===== src/rtl/fetch_ctrl.sv =====
// fetch_ctrl: instruction-fetch controller.
//   Owns the program counter. It presents pc to the instruction memory and
//   captures each returned word, together with its pc, into a small prefetch
//   buffer. Decode drains that buffer over a valid/ready handshake.
// Ports:
//   clk, rst_n             clock and asynchronous active-low reset
//   start, halt            run control (levels); halt has priority over start
//   redirect_valid/_pc     branch redirect: load pc and flush the buffer
//   imem_addr/imem_instr   memory address (equal to pc) and combinational read data
//   out_valid/ready/instr/pc  buffer head toward decode
//   running                high while in RUN
//   fetch_count            number of words pushed, wraps at 2^16
module fetch_ctrl #(
  parameter logic [31:0] RESET_PC = 32'h0000_0000,
  parameter int          DEPTH    = 2
) (
  input  logic        clk,
  input  logic        rst_n,
  input  logic        start,
  input  logic        halt,
  input  logic        redirect_valid,
  input  logic [31:0] redirect_pc,
  output logic [31:0] imem_addr,
  input  logic [31:0] imem_instr,
  output logic        out_valid,
  input  logic        out_ready,
  output logic [31:0] out_instr,
  output logic [31:0] out_pc,
  output logic        running,
  output logic [15:0] fetch_count
);

  localparam int PW = $clog2(DEPTH);
  localparam int CW = $clog2(DEPTH) + 1;

  typedef enum logic [1:0] {
    IDLE   = 2'd0,
    RUN    = 2'd1,
    HALTED = 2'd2
  } state_t;

  state_t         state_q, state_d;
  logic [31:0]    pc_q, pc_d;
  logic [CW-1:0]  count_q, count_d;
  logic [PW-1:0]  head_q, head_d;
  logic [PW-1:0]  tail_q, tail_d;
  logic [15:0]    fetch_count_q, fetch_count_d;

  logic           push;
  logic           pop;

  logic [31:0]    ent_instr [DEPTH];
  logic [31:0]    ent_pc    [DEPTH];

  // out_valid comes only from the registered count, so out_ready never
  // reaches it combinationally.
  assign out_valid   = (count_q != '0);
  assign pop         = out_valid & out_ready;
  assign imem_addr   = pc_q;
  assign running     = (state_q == RUN);
  assign fetch_count = fetch_count_q;
  assign out_instr   = ent_instr[head_q];
  assign out_pc      = ent_pc[head_q];

  // No fetch in the cycle halt is sampled, so the last push lands one edge
  // before the state leaves RUN. A full buffer may still push when the head
  // is popped in the same cycle, which keeps a steady one word per cycle.
  assign push = (state_q == RUN) && !halt && !redirect_valid &&
                ((count_q < CW'(DEPTH)) || pop);

  // Run-control state machine; redirect never affects it.
  always_comb begin
    state_d = state_q;
    unique case (state_q)
      IDLE:    if (start && !halt) state_d = RUN;
      RUN:     if (halt)           state_d = HALTED;
      HALTED:  if (start && !halt) state_d = RUN;
      default: state_d = IDLE;
    endcase
  end

  // Pointer, count and pc update. A pop in a redirect cycle is already
  // consumed by decode; the flush simply empties whatever remains.
  always_comb begin
    pc_d          = pc_q;
    count_d       = count_q;
    head_d        = head_q;
    tail_d        = tail_q;
    fetch_count_d = fetch_count_q;

    if (redirect_valid) begin
      pc_d    = redirect_pc & 32'hFFFF_FFFC;
      count_d = '0;
      head_d  = '0;
      tail_d  = '0;
    end else begin
      if (push) begin
        pc_d          = pc_q + 32'd4;
        tail_d        = tail_q + PW'(1);
        fetch_count_d = fetch_count_q + 16'd1;
      end
      if (pop) begin
        head_d = head_q + PW'(1);
      end
      if (push && !pop) begin
        count_d = count_q + CW'(1);
      end else if (pop && !push) begin
        count_d = count_q - CW'(1);
      end
    end
  end

  always_ff @(posedge clk or negedge rst_n) begin
    if (!rst_n) begin
      state_q       <= IDLE;
      pc_q          <= RESET_PC;
      count_q       <= '0;
      head_q        <= '0;
      tail_q        <= '0;
      fetch_count_q <= '0;
    end else begin
      state_q       <= state_d;
      pc_q          <= pc_d;
      count_q       <= count_d;
      head_q        <= head_d;
      tail_q        <= tail_d;
      fetch_count_q <= fetch_count_d;
    end
  end

  // Buffer storage: one register pair per entry, cleared on reset so the
  // head outputs read zero until the first push.
  for (genvar gi = 0; gi < DEPTH; gi++) begin : g_entry
    logic [31:0] instr_q;
    logic [31:0] pc_q_e;

    always_ff @(posedge clk or negedge rst_n) begin
      if (!rst_n) begin
        instr_q <= '0;
        pc_q_e  <= '0;
      end else if (push && (tail_q == PW'(gi))) begin
        instr_q <= imem_instr;
        pc_q_e  <= pc_q;
      end
    end

    assign ent_instr[gi] = instr_q;
    assign ent_pc[gi]    = pc_q_e;
  end

endmodule


===== config.mk =====
export PLATFORM = asap7
export DESIGN_NAME = fetch_ctrl
export DESIGN_NICKNAME = d
export VERILOG_FILES = /design/src/rtl/fetch_ctrl.sv
export SDC_FILE = /design/constraint.sdc
export NUM_CORES = 1
export LEC_CHECK = 0
export BUFFER_PORTS_ARGS = -buffer_cell BUFx2_ASAP7_75t_R
export CORE_UTILIZATION = 52
export CORNER = BC
export DETAILED_ROUTE_END_ITERATION = 10
export PLACE_DENSITY = 0.79
export SYNTH_ARGS = -nofsm -noshare
export SYNTH_HDL_FRONTEND = slang
export SYNTH_SLANG_ARGS = --single-unit
export TNS_END_PERCENT = 10

===== constraint.sdc =====
# times in ps, capacitances in fF
create_clock -name clk -period 205 [get_ports clk]
set_clock_uncertainty 10 [all_clocks]
set_input_delay 20.5 -clock clk [delete_from_list [all_inputs] [get_ports clk]]
set_output_delay 20.5 -clock clk [all_outputs]
set_load 0.5 [all_outputs]

# After elaboration in Yosys (flattened, before gate mapping)

Cells that the tools add are included.

Register bits after elaboration: 182
Input bits: 70
Output and inout bits: 114
Word-level logic and storage cells: 65

Add/subtract/negate cells: 6
Order comparisons: 2
Equal/unequal tests: 4
Multiplexer cells: 18
Bitwise gates (word level): 4
Reduce and logical (&&, ||, !) cells: 21

Operators with widths:

| cell                                                     | number |
|---|---|
| 2-to-1 mux 32 bit                                        | 8 |
| adder 32 x 3 -> 32 bit, second input constant            | 1 |
| adder 16 x 1 -> 16 bit, second input constant            | 1 |
| 2-to-1 mux 2 bit                                         | 5 |
| logical AND 1 bit                                        | 8 |
| nonzero test 2 bit                                       | 3 |
| zero test 1 bit                                          | 4 |
| 2-to-1 mux 1 bit                                         | 4 |
| one-hot mux 2 bit (2 select lines)                       | 1 |
| AND reduction 2 bit                                      | 2 |
| nonzero test 3 bit                                       | 1 |
| adder 1 bit, second input constant                       | 2 |
| adder 2 x 1 -> 2 bit, second input constant              | 1 |
| equality test 2 x 1 -> 1 bit, second input constant      | 1 |
| equality test 2 bit, second input constant               | 1 |
| greater-or-equal comparator 2 bit, second input constant | 1 |
| zero test 2 bit                                          | 1 |
| < comparator 2 bit, second input constant                | 1 |
| inequality test 2 x 1 -> 1 bit, second input constant    | 1 |
| inequality test 2 bit, second input constant             | 1 |
| inverter 1 bit                                           | 2 |
| inverter 1 -> 2 bit                                      | 1 |
| OR reduction 2 bit                                       | 1 |
| subtractor 2 x 1 -> 2 bit, second input constant         | 1 |
| other kinds (2)                                          | 2 |

# Logic depth before layout (Yosys ltp)

Gate-level depths: netlist of the first run.

Word-level depth: 9
Mapped depth: 8
Mapped depth without buffers: 5

# Least setup slack after synthesis of the first run

Ideal clock, no wire load.

Kind: register -> register
Start: register pc_q[2] (netlist: imem_addr[2])
End: register pc_q[31] (netlist: imem_addr[31])
Arrival time: 209.4 ps
Data required time: 180.4 ps
Slack: -29.1 ps
Cell stages (with the launch flop): 8
Path through: DFFASRHQNx1 OR5x1 BUFx3 OR3x1 BUFx3 NOR2x1 AND5x1 OR3x1

Word-level cells in the longest chain between the ends: 3

Ends and longest elaborated chain:

| what                   | line | RTL |
|---|---|---|
| start, declared        | 43   | `logic [31:0] pc_q, pc_d;` |
| start signal, assigned | 123  | `pc_q <= pc_d;` |
| adder 32 x 3 -> 32 bit | 98   | `pc_d = pc_q + 32'd4;` |
| 2-to-1 mux 32 bit      | 97   | `if (push) begin` |
| 2-to-1 mux 32 bit      | 91   | `if (redirect_valid) begin` |

Every way passes these cells. The select of a mux whose other input is x is not followed.
A chain may end at the register's enable or synchronous reset.

# Worst setup path in the final report of the first run

Start: register head_q
End: output out_instr[1]

Word-level cells in the longest chain between the ends: 4

Ends and longest elaborated chain:

| what                                                 | line | RTL |
|---|---|---|
| start, declared                                      | 45   | `logic [PW-1:0] head_q, head_d;` |
| start signal, assigned                               | 118  | `head_q <= '0;` |
| start signal, assigned                               | 125  | `head_q <= head_d;` |
| inverter 1 -> 2 bit (implied by the code)            | 62   | `assign out_instr = ent_instr[head_q];` |
| 2-to-1 mux 32 bit (implied by the code) (3 in a row) | 62   |  |
| end, declared                                        | 27   | `output logic [31:0] out_instr,` |

Every way passes these cells. The select of a mux whose other input is x is not followed.

==> impl_metrics.csv, run 1 <==
group,metric,value,unit
run_status,run_status,"finished with violations",
run_status,violations,"negative setup slack",
worst_setup_path,worst-r2r-cell-count,7,
drt,post-route-drc-count,0,
worst_setup_path,crit_type,"register to primary output",
job,maxCapViolCount,0,
worst_setup_path,path_buf_inv,3,
worst_hold_path,hold_end,"imem_addr[3]$_DFFE_PN0P_",
floorplanning,die_area,323.9,um2
synth,synthTopCellsByArea,"DFFASRHQNx1 50%, OA21x2 9.9%, AO21x1 6.6%",
floorplanning,fp.dieH,18.00,um
drt,initialDrtViolationCount,270,
worst_setup_path,crit_path_start_kind,"register",
synth,syn_area_per_cell,0.1404,um2
synth,synth_cell_types,31,
worst_setup_path,critical-path-top-delay-family,"buffers and inverters",
worst_setup_path,cp_max_fo,13,
global_route,gr-total-overflow,0,
final_layout,final_area,186.9,um2
synth,synth_cells,948,
worst_setup_path,critical_path.slowest_cell,"DFFASRHQNx1",
worst_setup_path,path_cells,"BUFx6f > BUFx4 > OA21x2 > BUFx2",
sta,fin_hold_ws,3.263,ps
synth,ys_seq_area_frac,0.5013,
global_route,track_usage,0.1274,
global_route,first_global_vias,10900,
floorplanning,die_x,18.00,um
synth,ys_warn_count,1,
sta,slew_viol_final,0,
synth,yosysTopAreaCellShare,0.5013,
placed_design,port_buffers,177,
worst_hold_path,min_from,"redirect_pc[3]",
drt,drt_wl_total,3443,um
clocking,cts_tree,"done",
worst_setup_path,end_kind,"primary output",
global_route,grt_max_degree,41,
worst_setup_path,r2r_setup_slack,-19,ps
floorplanning,num_rows,58,
drt,detail-route-antenna-nets,0,
placed_design,placed_area,161.6,um2
drt,vias,11610,
worst_setup_path,r2r-end,"imem_addr[14]$_DFFE_PN0P_",
sta,fmax,4.122,GHz
pwr,ir_drop,9781,uV
drt,via_per_inst,6.762,
worst_hold_path,hold_depth,5,
sta,setup_viol,192,
worst_setup_path,crit-reg2reg-launch,"count_q[1]$_DFFE_PN0P_",
clocking,cts_buffer_depth,2,
final_layout,area_growth_syn_to_layout,40.45,%
sta,tightest_slew,108.1,ps
sta,rsz0062_at_grt,"yes",
worst_setup_path,slowest_delay,46,ps
drt,drtPass1Iterations,4,
final_layout,drive_gt1_frac,0.4453,
floorplanning,core,249.5,um2
clocking,cts_max_level,4,
worst_hold_path,hold_path_class,"primary input to register",
pwr,p_leak,100.9,nW
sta,max-slew-margin-rel,0.6621,
pwr,powerDensity,24700,nW/um2
floorplanning,ios,184,
drt,post_drt_wl_per_cell,2.005,um
synth,yosysTopAreaCell,"DFFASRHQNx1",
sta,fin_crit,242.6,ps
clocking,clk_latency,63,ps
sta,fin_crit_sh,1.183,
synth,ys_ff_latch,176,
global_route,grt_pass1_wl,5399,um
worst_setup_path,crit_required,175,ps
placed_design,gp_congestion,0.5496,
final_layout,fin_nets,1658,
clocking,numCtsBuffers,17,
final_layout,antenna_cells,0,
clocking,cts.clk_slew.worst_paths,16,ps
floorplanning,start_util,0.5335,
final_layout,fillers,1133,
clocking,cts_root_buffer,"BUFx4",
worst_setup_path,arrival,212,ps
synth,syn_area,133.1,um2
sta,setup_ws,-37.59,ps
clocking,cts.sinks,176,
sta,finalHoldViolations,0,
placed_design,dpl.hpwl,2169,um
metal layers:
layer	up-vias	track usage	wire length (um)	part of all wire
M1	4254	-	-	-
M2	6202	0.2889	1085	0.32
M3	1014	0.2727	1781	0.52
M4	140	0.02502	442	0.13
M5	0	0.03622	134	0.039
M6	0	0	0	0
M7	-	0	0	0
final cells by class:
class / instances / area [um2] / area share
Clock buffer: 20 / 3.951 / 0.02114
Multi-Input combinational cell: 575 / 56.10 / 0.3002
Timing Repair Buffer: 511 / 41.33 / 0.2211
Tie cell: 180 / 7.873 / 0.04212
Clock inverter: 12 / 1.997 / 0.01069
Tap cell: 116 / 3.383 / 0.01810
Sequential cell: 176 / 66.72 / 0.3569
Inverter: 127 / 5.555 / 0.02972
per-stage QoR:
stage	power, W	std cells	setup TNS [ps]	setup WS [ps]	utilization
2_1_floorplan	0.002872	1126	-740.0	-19.80	-
3_3_place_gp	0.003364	1442	-464.9	-9.405	0.6478
3_5_place_dp	0.003390	1442	-642.5	-11.50	0.6478
4_1_cts	0.004597	1715	-2074	-27.23	0.7466
5_1_grt	0.004748	1717	-3974	-38.01	0.7493
6_report	0.004618	1717	-3057	-37.59	0.7493
what timing repair did:
action                                 in CTS  in global routing
gates cloned                                2                  2
pin swaps                                  16                 12
setup buffers                               2                  0
setup endpoints to repair                 207                230
gates resized for setup                    21                  5
hold buffers                              237                  0
endpoints found under the hold margin     190                  0
cells in the mapped netlist:
library cell  count
DFFASRHQNx1     176
OA21x2          129
INVx1           127
AO21x1          101
NAND2x1          96
BUFx2            63
NOR2x1           52
OR3x1            51
AND3x1           39
OR4x1            18
AO32x1           14
XNOR2x2          11
AND4x1            9
AND2x2            8
OR2x2             8
OR5x1             8
AO221x1           6
AO22x1            5
BUFx3             4
OA211x2           4
OAI21x1           3
XNOR2x1           3
AO222x2           2
AOI21x1           2
NOR3x1            2
OAI22x1           2
AND5x1            1
AOI22x1           1
BUFx6f            1
TIEHIx1           1
TIELOx1           1
sequential cells by signal, summed over array words and instances, names as in the netlist:
register         count
count_q              2
fetch_count         16
g_entry.instr_q     64
g_entry.pc_q_e      60
head_q               1
imem_addr           30
state_q              2
tail_q               1
worst max path at each step:
stage                                           end                startpoint  depth (start not counted)
after detailed placement  imem_addr[25]$_DFFE_PN0P_  imem_addr[4]$_DFFE_PN0P_                          6
after global routing                   out_instr[1]        head_q$_DFFE_PN0P_                          4
after CTS                                out_pc[22]        head_q$_DFFE_PN0P_                          5
final                                  out_instr[1]        head_q$_DFFE_PN0P_                          4
after global placement    imem_addr[26]$_DFFE_PN0P_  imem_addr[5]$_DFFE_PN0P_                          6
after floorplan           imem_addr[16]$_DFFE_PN0P_  imem_addr[2]$_DFFE_PN0P_                          7
report_power, final:
| group | leakage [nW] | internal, W | switching, W |
|---|---|---|---|
| Sequential | 19.9 | 0.00156 | 0.000250 |
| Clock | 4.65 | 0.000578 | 0.000532 |
| Combinational | 76.3 | 0.00102 | 0.000680 |
tightest hold or removal path, delay by kind of cell:
kind	cells	cell delay [ps]
AO/OA/AOI/OAI	1	21
buffers and inverters	4	47
cells in the final DEF, fill, tap and decap left out, types with 3 or more instances in the layout:
| master | n |
|---|---|
| AND2x2 | 5 |
| AND2x4 | 3 |
| AND3x1 | 39 |
| AND4x1 | 8 |
| AO21x1 | 101 |
| AO221x1 | 6 |
| AO22x1 | 5 |
| AO32x1 | 14 |
| BUFx10 | 17 |
| BUFx12f | 8 |
| BUFx2 | 412 |
| BUFx3 | 68 |
| BUFx4 | 4 |
| BUFx6f | 18 |
| CKINVDCx5p33 | 4 |
| DFFASRHQNx1 | 176 |
| INVx1 | 127 |
| INVx4 | 3 |
| INVx5 | 3 |
| NAND2x1 | 94 |
| NOR2x1 | 50 |
| OA211x2 | 4 |
| OA21x2 | 129 |
| OAI21x1 | 3 |
| OR2x2 | 8 |
| OR3x1 | 49 |
| OR4x1 | 17 |
| OR5x1 | 8 |
| TIEHIx1 | 176 |
| TIELOx1 | 4 |
| XNOR2x1 | 3 |
| XNOR2x2 | 11 |
kinds of logic (layout without fill, tap and decap cells):
logic type	Yosys count	count (layout)	share of synthesized area
simple gates	292	292	0.1980
compound gates	269	269	0.2029
buf+inv	195	670	0.07997
flops	176	176	0.5013
xor+xnor	14	14	0.01720
other cells	2	180	0.0006573
(Power assumes the default switching activity.)
==> inputs of run 2 (changes only) <==
Settings changed: CORE_MARGIN set to 0.5.
==> run 2 against run 1 <==
  * The flow still finishes with violations (negative setup slack)
  * Fmax rose by 2.4%
  * Critical path depth rose by 1
  * First-iteration DRC count rose by 18%
  * Core utilization fell by 1.3 points
  * Non-clock buffer count fell by 9
  * Cell count fell by 0.41%
  * Sequential share of layout area barely moved
==> impl_metrics.csv, run 2 (synthesis results as in run 1) <==
group,metric,value,unit
worst_setup_path,crit_type,"register to primary output",
clocking,cts_buffer_depth,2,
run_status,run_status,"finished with violations",
drt,post_drt_wl_per_cell,1.940,um
sta,setup_viol,200,
final_layout,fillers,1103,
global_route,gr-total-overflow,0,
clocking,cts_tree,"done",
worst_setup_path,end_kind,"primary output",
global_route,first_global_vias,10750,
worst_setup_path,arrival,206,ps
placed_design,dp_slack,-15.63,ps
final_layout,fin_nets,1649,
floorplanning,num_rows,59,
global_route,track_usage,0.1403,
final_layout,final_util,0.7361,
worst_hold_path,hold_path_class,"primary input to register",
drt,wl_m4,453,um
final_layout,area_growth_syn_to_layout,40.36,%
sta,setup_ws,-31.79,ps
global_route,grt_max_degree,46,
final_layout,top_register,"g_entry.instr_q",
final_layout,final_area,186.8,um2
floorplanning,ios,184,
clocking,cts_max_level,4,
drt,vias,11450,
placed_design,port_buffers,177,
sta,max-slew-margin-rel,0.4037,
drt,initialDrtViolationCount,318,
worst_hold_path,hold_depth,5,
final_layout,final_common_cell,"BUFx2",
sta,finalHoldViolations,0,
sta,tightest_slew,190.8,ps
sta,fin_crit_sh,1.155,
worst_setup_path,crit_path_start_kind,"register",
drt,drt_wl_total,3317,um
run_status,violations,"negative setup slack",
drt,detail-route-antenna-nets,0,
placed_design,placed_area,161.4,um2
worst_setup_path,cp_max_fo,19,
worst_setup_path,path_cells,"BUFx6f > BUFx12f > NAND2x1 > OA21x2 > BUFx2",
sta,slew_viol_final,0,
final_layout,antenna_cells,0,
drt,via_per_inst,6.698,
drt,post-route-drc-count,0,
floorplanning,start_util,0.5244,
pwr,ir_drop,10380,uV
global_route,grt_pass1_wl,5219,um
clocking,numCtsBuffers,17,
placed_design,gp_congestion,0.5511,
clocking,cts_root_buffer,"BUFx4",
worst_setup_path,critical_path.slowest_cell,"DFFASRHQNx1",
final_layout,drive_gt1_frac,0.4466,
sta,rsz0062_at_grt,"yes",
job,maxCapViolCount,0,
pwr,powerDensity,24920,nW/um2
sta,tns,-2397,ps
worst_setup_path,crit_required,175,ps
pwr,finalPower,0.004655,W
floorplanning,fp.dieH,17.00,um
sta,fin_crit,236.8,ps
final_layout,largest_register_ffs,64,
drt,wl_m2,1035,um
clocking,cts.clk_slew.worst_paths,14,ps
clocking,cts.sinks,176,
drt,drtPass1Iterations,4,
placed_design,dpl.hpwl,2040,um
floorplanning,die_x,17.00,um
worst_setup_path,slowest_delay,46,ps
floorplanning,die_area,288.9,um2
floorplanning,core,253.8,um2
clocking,clk_latency,64,ps
pwr,p_leak,100.4,nW
final_layout,most-common-layout-cells,"409 x BUFx2, 176 x DFFASRHQNx1, 176 x TIEHIx1",
sta,fmax,4.223,GHz
drt,routed-wl-m3,1721,um
worst_setup_path,worst-r2r-cell-count,5,
==> run 2: cell count changes in the layout (fill, tap and decap cells not counted), moves of 2 or more <==
cell     previous run  this run
BUFx2             412       409
NAND2x1            94        89
INVx5               3         5
BUFx6f             18        21
NAND2x2             2         7
BUFx3              68        59
BUFx4f              1         3
AND2x4              3         1
==> run 2: cell type report <==
type	count	area, um2	area share
sequential	176	66.72	0.3572
timing repair buffer	502	40.87	0.2188
inverter	127	5.570	0.02982
clock buffer	21	4.184	0.02240
clock inverter	11	1.720	0.009210
tap	118	3.441	0.01842
tie	180	7.873	0.04215
multi-input combinational	575	56.42	0.3021
==> run 2: final timing paths <==
check / startpoint / endpoint / slack, ps
max: head_q$_DFFE_PN0P_ / out_instr[9] / -32
min: redirect_valid / fetch_count[1]$_DFFE_PN0P_ / 3
max reg2reg: imem_addr[6]$_DFFE_PN0P_ / imem_addr[21]$_DFFE_PN0P_ / -23
min reg2reg: fetch_count[14]$_DFFE_PN0P_ / fetch_count[14]$_DFFE_PN0P_ / 37
max in group asynchronous: rst_n / g_entry[0].instr_q[14]$_DFFE_PN0P_ / 100
min in group asynchronous: rst_n / count_q[0]$_DFFE_PN0P_ / 7
==> run 2: critical path: cells and delay by family, from the launching register on <==
family                 cells  cell delay (ps)
AOI/OAI and AO/OA          1               17
buffers and inverters      3               53
DFF                        1               46
and+or+nand+nor            1               16
==> run 2: metal layers <==
metal | vias to the layer above | part of all wire | track usage
M7 | - | 0 | 0
M6 | 0 | 0 | 0
M5 | 0 | 0.032 | 0.03356
M4 | 131 | 0.14 | 0.03150
M3 | 945 | 0.52 | 0.2949
M2 | 6142 | 0.31 | 0.3291
M1 | 4235 | - | -
==> run 2: power by group <==
part           switching [W]  internal, W
logic               0.000675      0.00102
registers           0.000254      0.00156
clock network       0.000534     0.000609
==> run 2: per-stage QoR <==
| stage | hold slack (ps) | instances |
|---|---|---|
| 3_5_place_dp | 24.62 | 1439 |
| 4_1_cts | 0.8102 | 1709 |
| 2_1_floorplan | -6.404 | 1126 |
| 6_report | 3.038 | 1710 |
| 3_3_place_gp | 25.14 | 1439 |
| 5_1_grt | 1.200 | 1710 |
==> run 2: repair_timing <==
item / CTS / global route
hold buffers: 235 / 0
cloned: 2 / 1
pin swaps: 16 / 15
resized for setup: 26 / 16
setup buffers: 1 / 0
endpoints found under the hold margin: 145 / 0
setup endpoints to repair: 210 / 230
==> inputs of run 3 (changes only) <==
Settings changed: CORE_MARGIN 0.5 to not set, CORE_UTILIZATION 52 to 61, MAX_ROUTING_LAYER set to M5, PLACE_DENSITY 0.79 to 0.87.
Clock period 205 ps to 290 ps, I/O delays scaled along.
==> run 3 against run 2 <==
  * The run now ends clean
  * Count of clock-buffer cells in the layout down 1
  * Sequential power is 28% lower
  * Via count decreased by 5.8%
  * Register-to-register slack improved by 31 ps
  * Power decreased by 31%
  * Cell count is 7.2% lower
  * Final area is 7.0% lower
  * Clock power is 34% lower
  * Sequential share of layout area is 2.7 points higher
  * Critical endpoint is now out_instr[0]
==> impl_metrics.csv, run 3 (synthesis results as in run 1) <==
group,metric,value,unit
run_status,run_status,"completed",
sta,setup_ws,7.579,ps
global_route,first_global_vias,10280,
clocking,cts_buffer_depth,2,
global_route,grt_pass1_wl,4964,um
pwr,net-switching-power,0.001007,W
placed_design,placed_area,155.3,um2
clocking,cts_root_buffer,"BUFx4",
job,maxCapViolCount,0,
floorplanning,die_x,16.77,um
worst_setup_path,crit_path_start_kind,"register",
sta,rsz0062_at_grt,"no",
drt,detail-route-antenna-nets,0,
final_layout,antenna_cells,0,
final_layout,top_register,"g_entry.instr_q",
placed_design,dp_cells,1374,
floorplanning,start_util,0.6192,
pwr,p_comb_frac,0.363,
clocking,numCtsBuffers,17,
drt,initialDrtViolationCount,339,
worst_setup_path,end_kind,"primary output",
sta,slew_viol_final,0,
drt,vias,10790,
pwr,switching_share,0.3129,
sta,fin_crit_sh,0.9739,
drt,post_drt_wl_per_cell,1.952,um
sta,fmax,3.541,GHz
sta,fin_crit,282.4,ps
sta,max-slew-margin-rel,0.5673,
placed_design,port_buffers,177,
drt,drt_wl_total,3098,um
placed_design,dp_slack,32.25,ps
worst_hold_path,hold_path_class,"primary input to register",
clocking,cts_setup_buffers,0,
drt,post-route-drc-count,0,
clocking,cts.repair.resized,0,
sta,tightest_slew,138.5,ps
global_route,track_usage,0.1749,
final_layout,final_area,173.6,um2
pwr,p_leak,86.40,nW
worst_setup_path,crit_type,"register to primary output",
clocking,cts_max_level,4,
clocking,cts.sinks,176,
final_layout,largest_register_ffs,64,
global_route,grt_max_degree,48,
drt,via_per_inst,6.799,
floorplanning,num_rows,54,
final_layout,fin_nets,1538,
floorplanning,core,214.9,um2
placed_design,dpl.hpwl,2028,um
floorplanning,fp.dieH,16.77,um
clocking,clk_latency,63,ps
pwr,powerDensity,18530,nW/um2
pwr,ir_drop,7301,uV
sta,finalHoldViolations,0,
worst_setup_path,cp_max_fo,29,
clocking,cts_hold_buf,182,
clocking,cts.clk_slew.worst_paths,16,ps
final_layout,area_growth_syn_to_layout,30.48,%
pwr,clkPwrFrac,0.233,
placed_design,gp_congestion,0.5864,
worst_setup_path,crit_required,251,ps
final_layout,most-common-layout-cells,"360 x BUFx2, 176 x DFFASRHQNx1, 176 x TIEHIx1",
global_route,gr-total-overflow,0,
floorplanning,ios,184,
sta,tns,0,ps
pwr,p_int,0.002211,W
final_layout,fin_cells,1587,
drt,drtPass1Iterations,4,
worst_setup_path,arrival,243,ps
floorplanning,die_area,281.2,um2
clocking,cts_tree,"done",
sta,setup_viol,0,
final_layout,drive_gt1_frac,0.3955,
pwr,seqPwrFrac,0.404,
final_layout,final_common_cell,"BUFx2",
[run 3: cell types whose count changed in the layout (fill, tap and decap cells not counted), moves of 6 or more]
cell / change
BUFx2: -49
BUFx3: -39
NAND2x2: -6
BUFx12f: -7
BUFx6f: -10
NAND2x1: +6
[run 3: final timing paths]
| path | cells after the start | endpoint | slack [ps] | start |
|---|---|---|---|---|
| min | 5 | g_entry[1].instr_q[14]$_DFFE_PN0P_ | 1 | imem_instr[14] |
| max in group asynchronous | 5 | g_entry[0].instr_q[27]$_DFFE_PN0P_ | 185 | rst_n |
| max | 4 | out_instr[0] | 8 | head_q$_DFFE_PN0P_ |
| min reg2reg | 2 | fetch_count[14]$_DFFE_PN0P_ | 38 | fetch_count[14]$_DFFE_PN0P_ |
| min in group asynchronous | 4 | g_entry[0].pc_q_e[9]$_DFFE_PN0P_ | 2 | rst_n |
| max reg2reg | 8 | g_entry[0].instr_q[10]$_DFFE_PN0P_ | 8 | count_q[1]$_DFFE_PN0P_ |
[run 3: power by group through the flow]
stage,registers (W),logic [W],clock network (W)
2_1_floorplan,0.00129,0.000741,0
3_3_place_gp,0.00131,0.00102,0
3_5_place_dp,0.00131,0.00103,0
4_1_cts,0.00130,0.00116,0.000752
5_1_grt,0.00131,0.00122,0.000780
6_report,0.00130,0.00117,0.000751
[run 3: critical path, stage by stage (launching register included)]
cell and delay [ps]:
DFFASRHQNx1 86, BUFx6f 38, NAND2x1 18, OA21x2 17
BUFx2 12
[run 3: cell type report]
class	count	area, um2
Clock buffer	20	3.849
Timing Repair Buffer	391	29.63
Sequential cell	176	66.72
Multi-Input combinational cell	575	55.71
Clock inverter	10	1.166
Tap cell	108	3.149
Inverter	127	5.555
Tie cell	180	7.873
Fill cell	943	41.29
[run 3: per-stage QoR]
stage	hold WS, ps	utilization	total power [W]
2_1_floorplan	2.097	-	0.002030
3_3_place_gp	33.49	0.7225	0.002330
3_5_place_dp	33.52	0.7225	0.002347
4_1_cts	0.002283	0.8076	0.003206
5_1_grt	0.2195	0.8079	0.003316
6_report	1.170	0.8079	0.003218
[run 3: per-layer routing]
metal,up-vias,track usage,routed length [um]
M6,0,-,0
M4,123,0.03379,399
M3,885,0.2871,1606
M5,0,0.03861,123
M2,5770,0.2967,969
M7,-,-,0
M1,4012,-,-
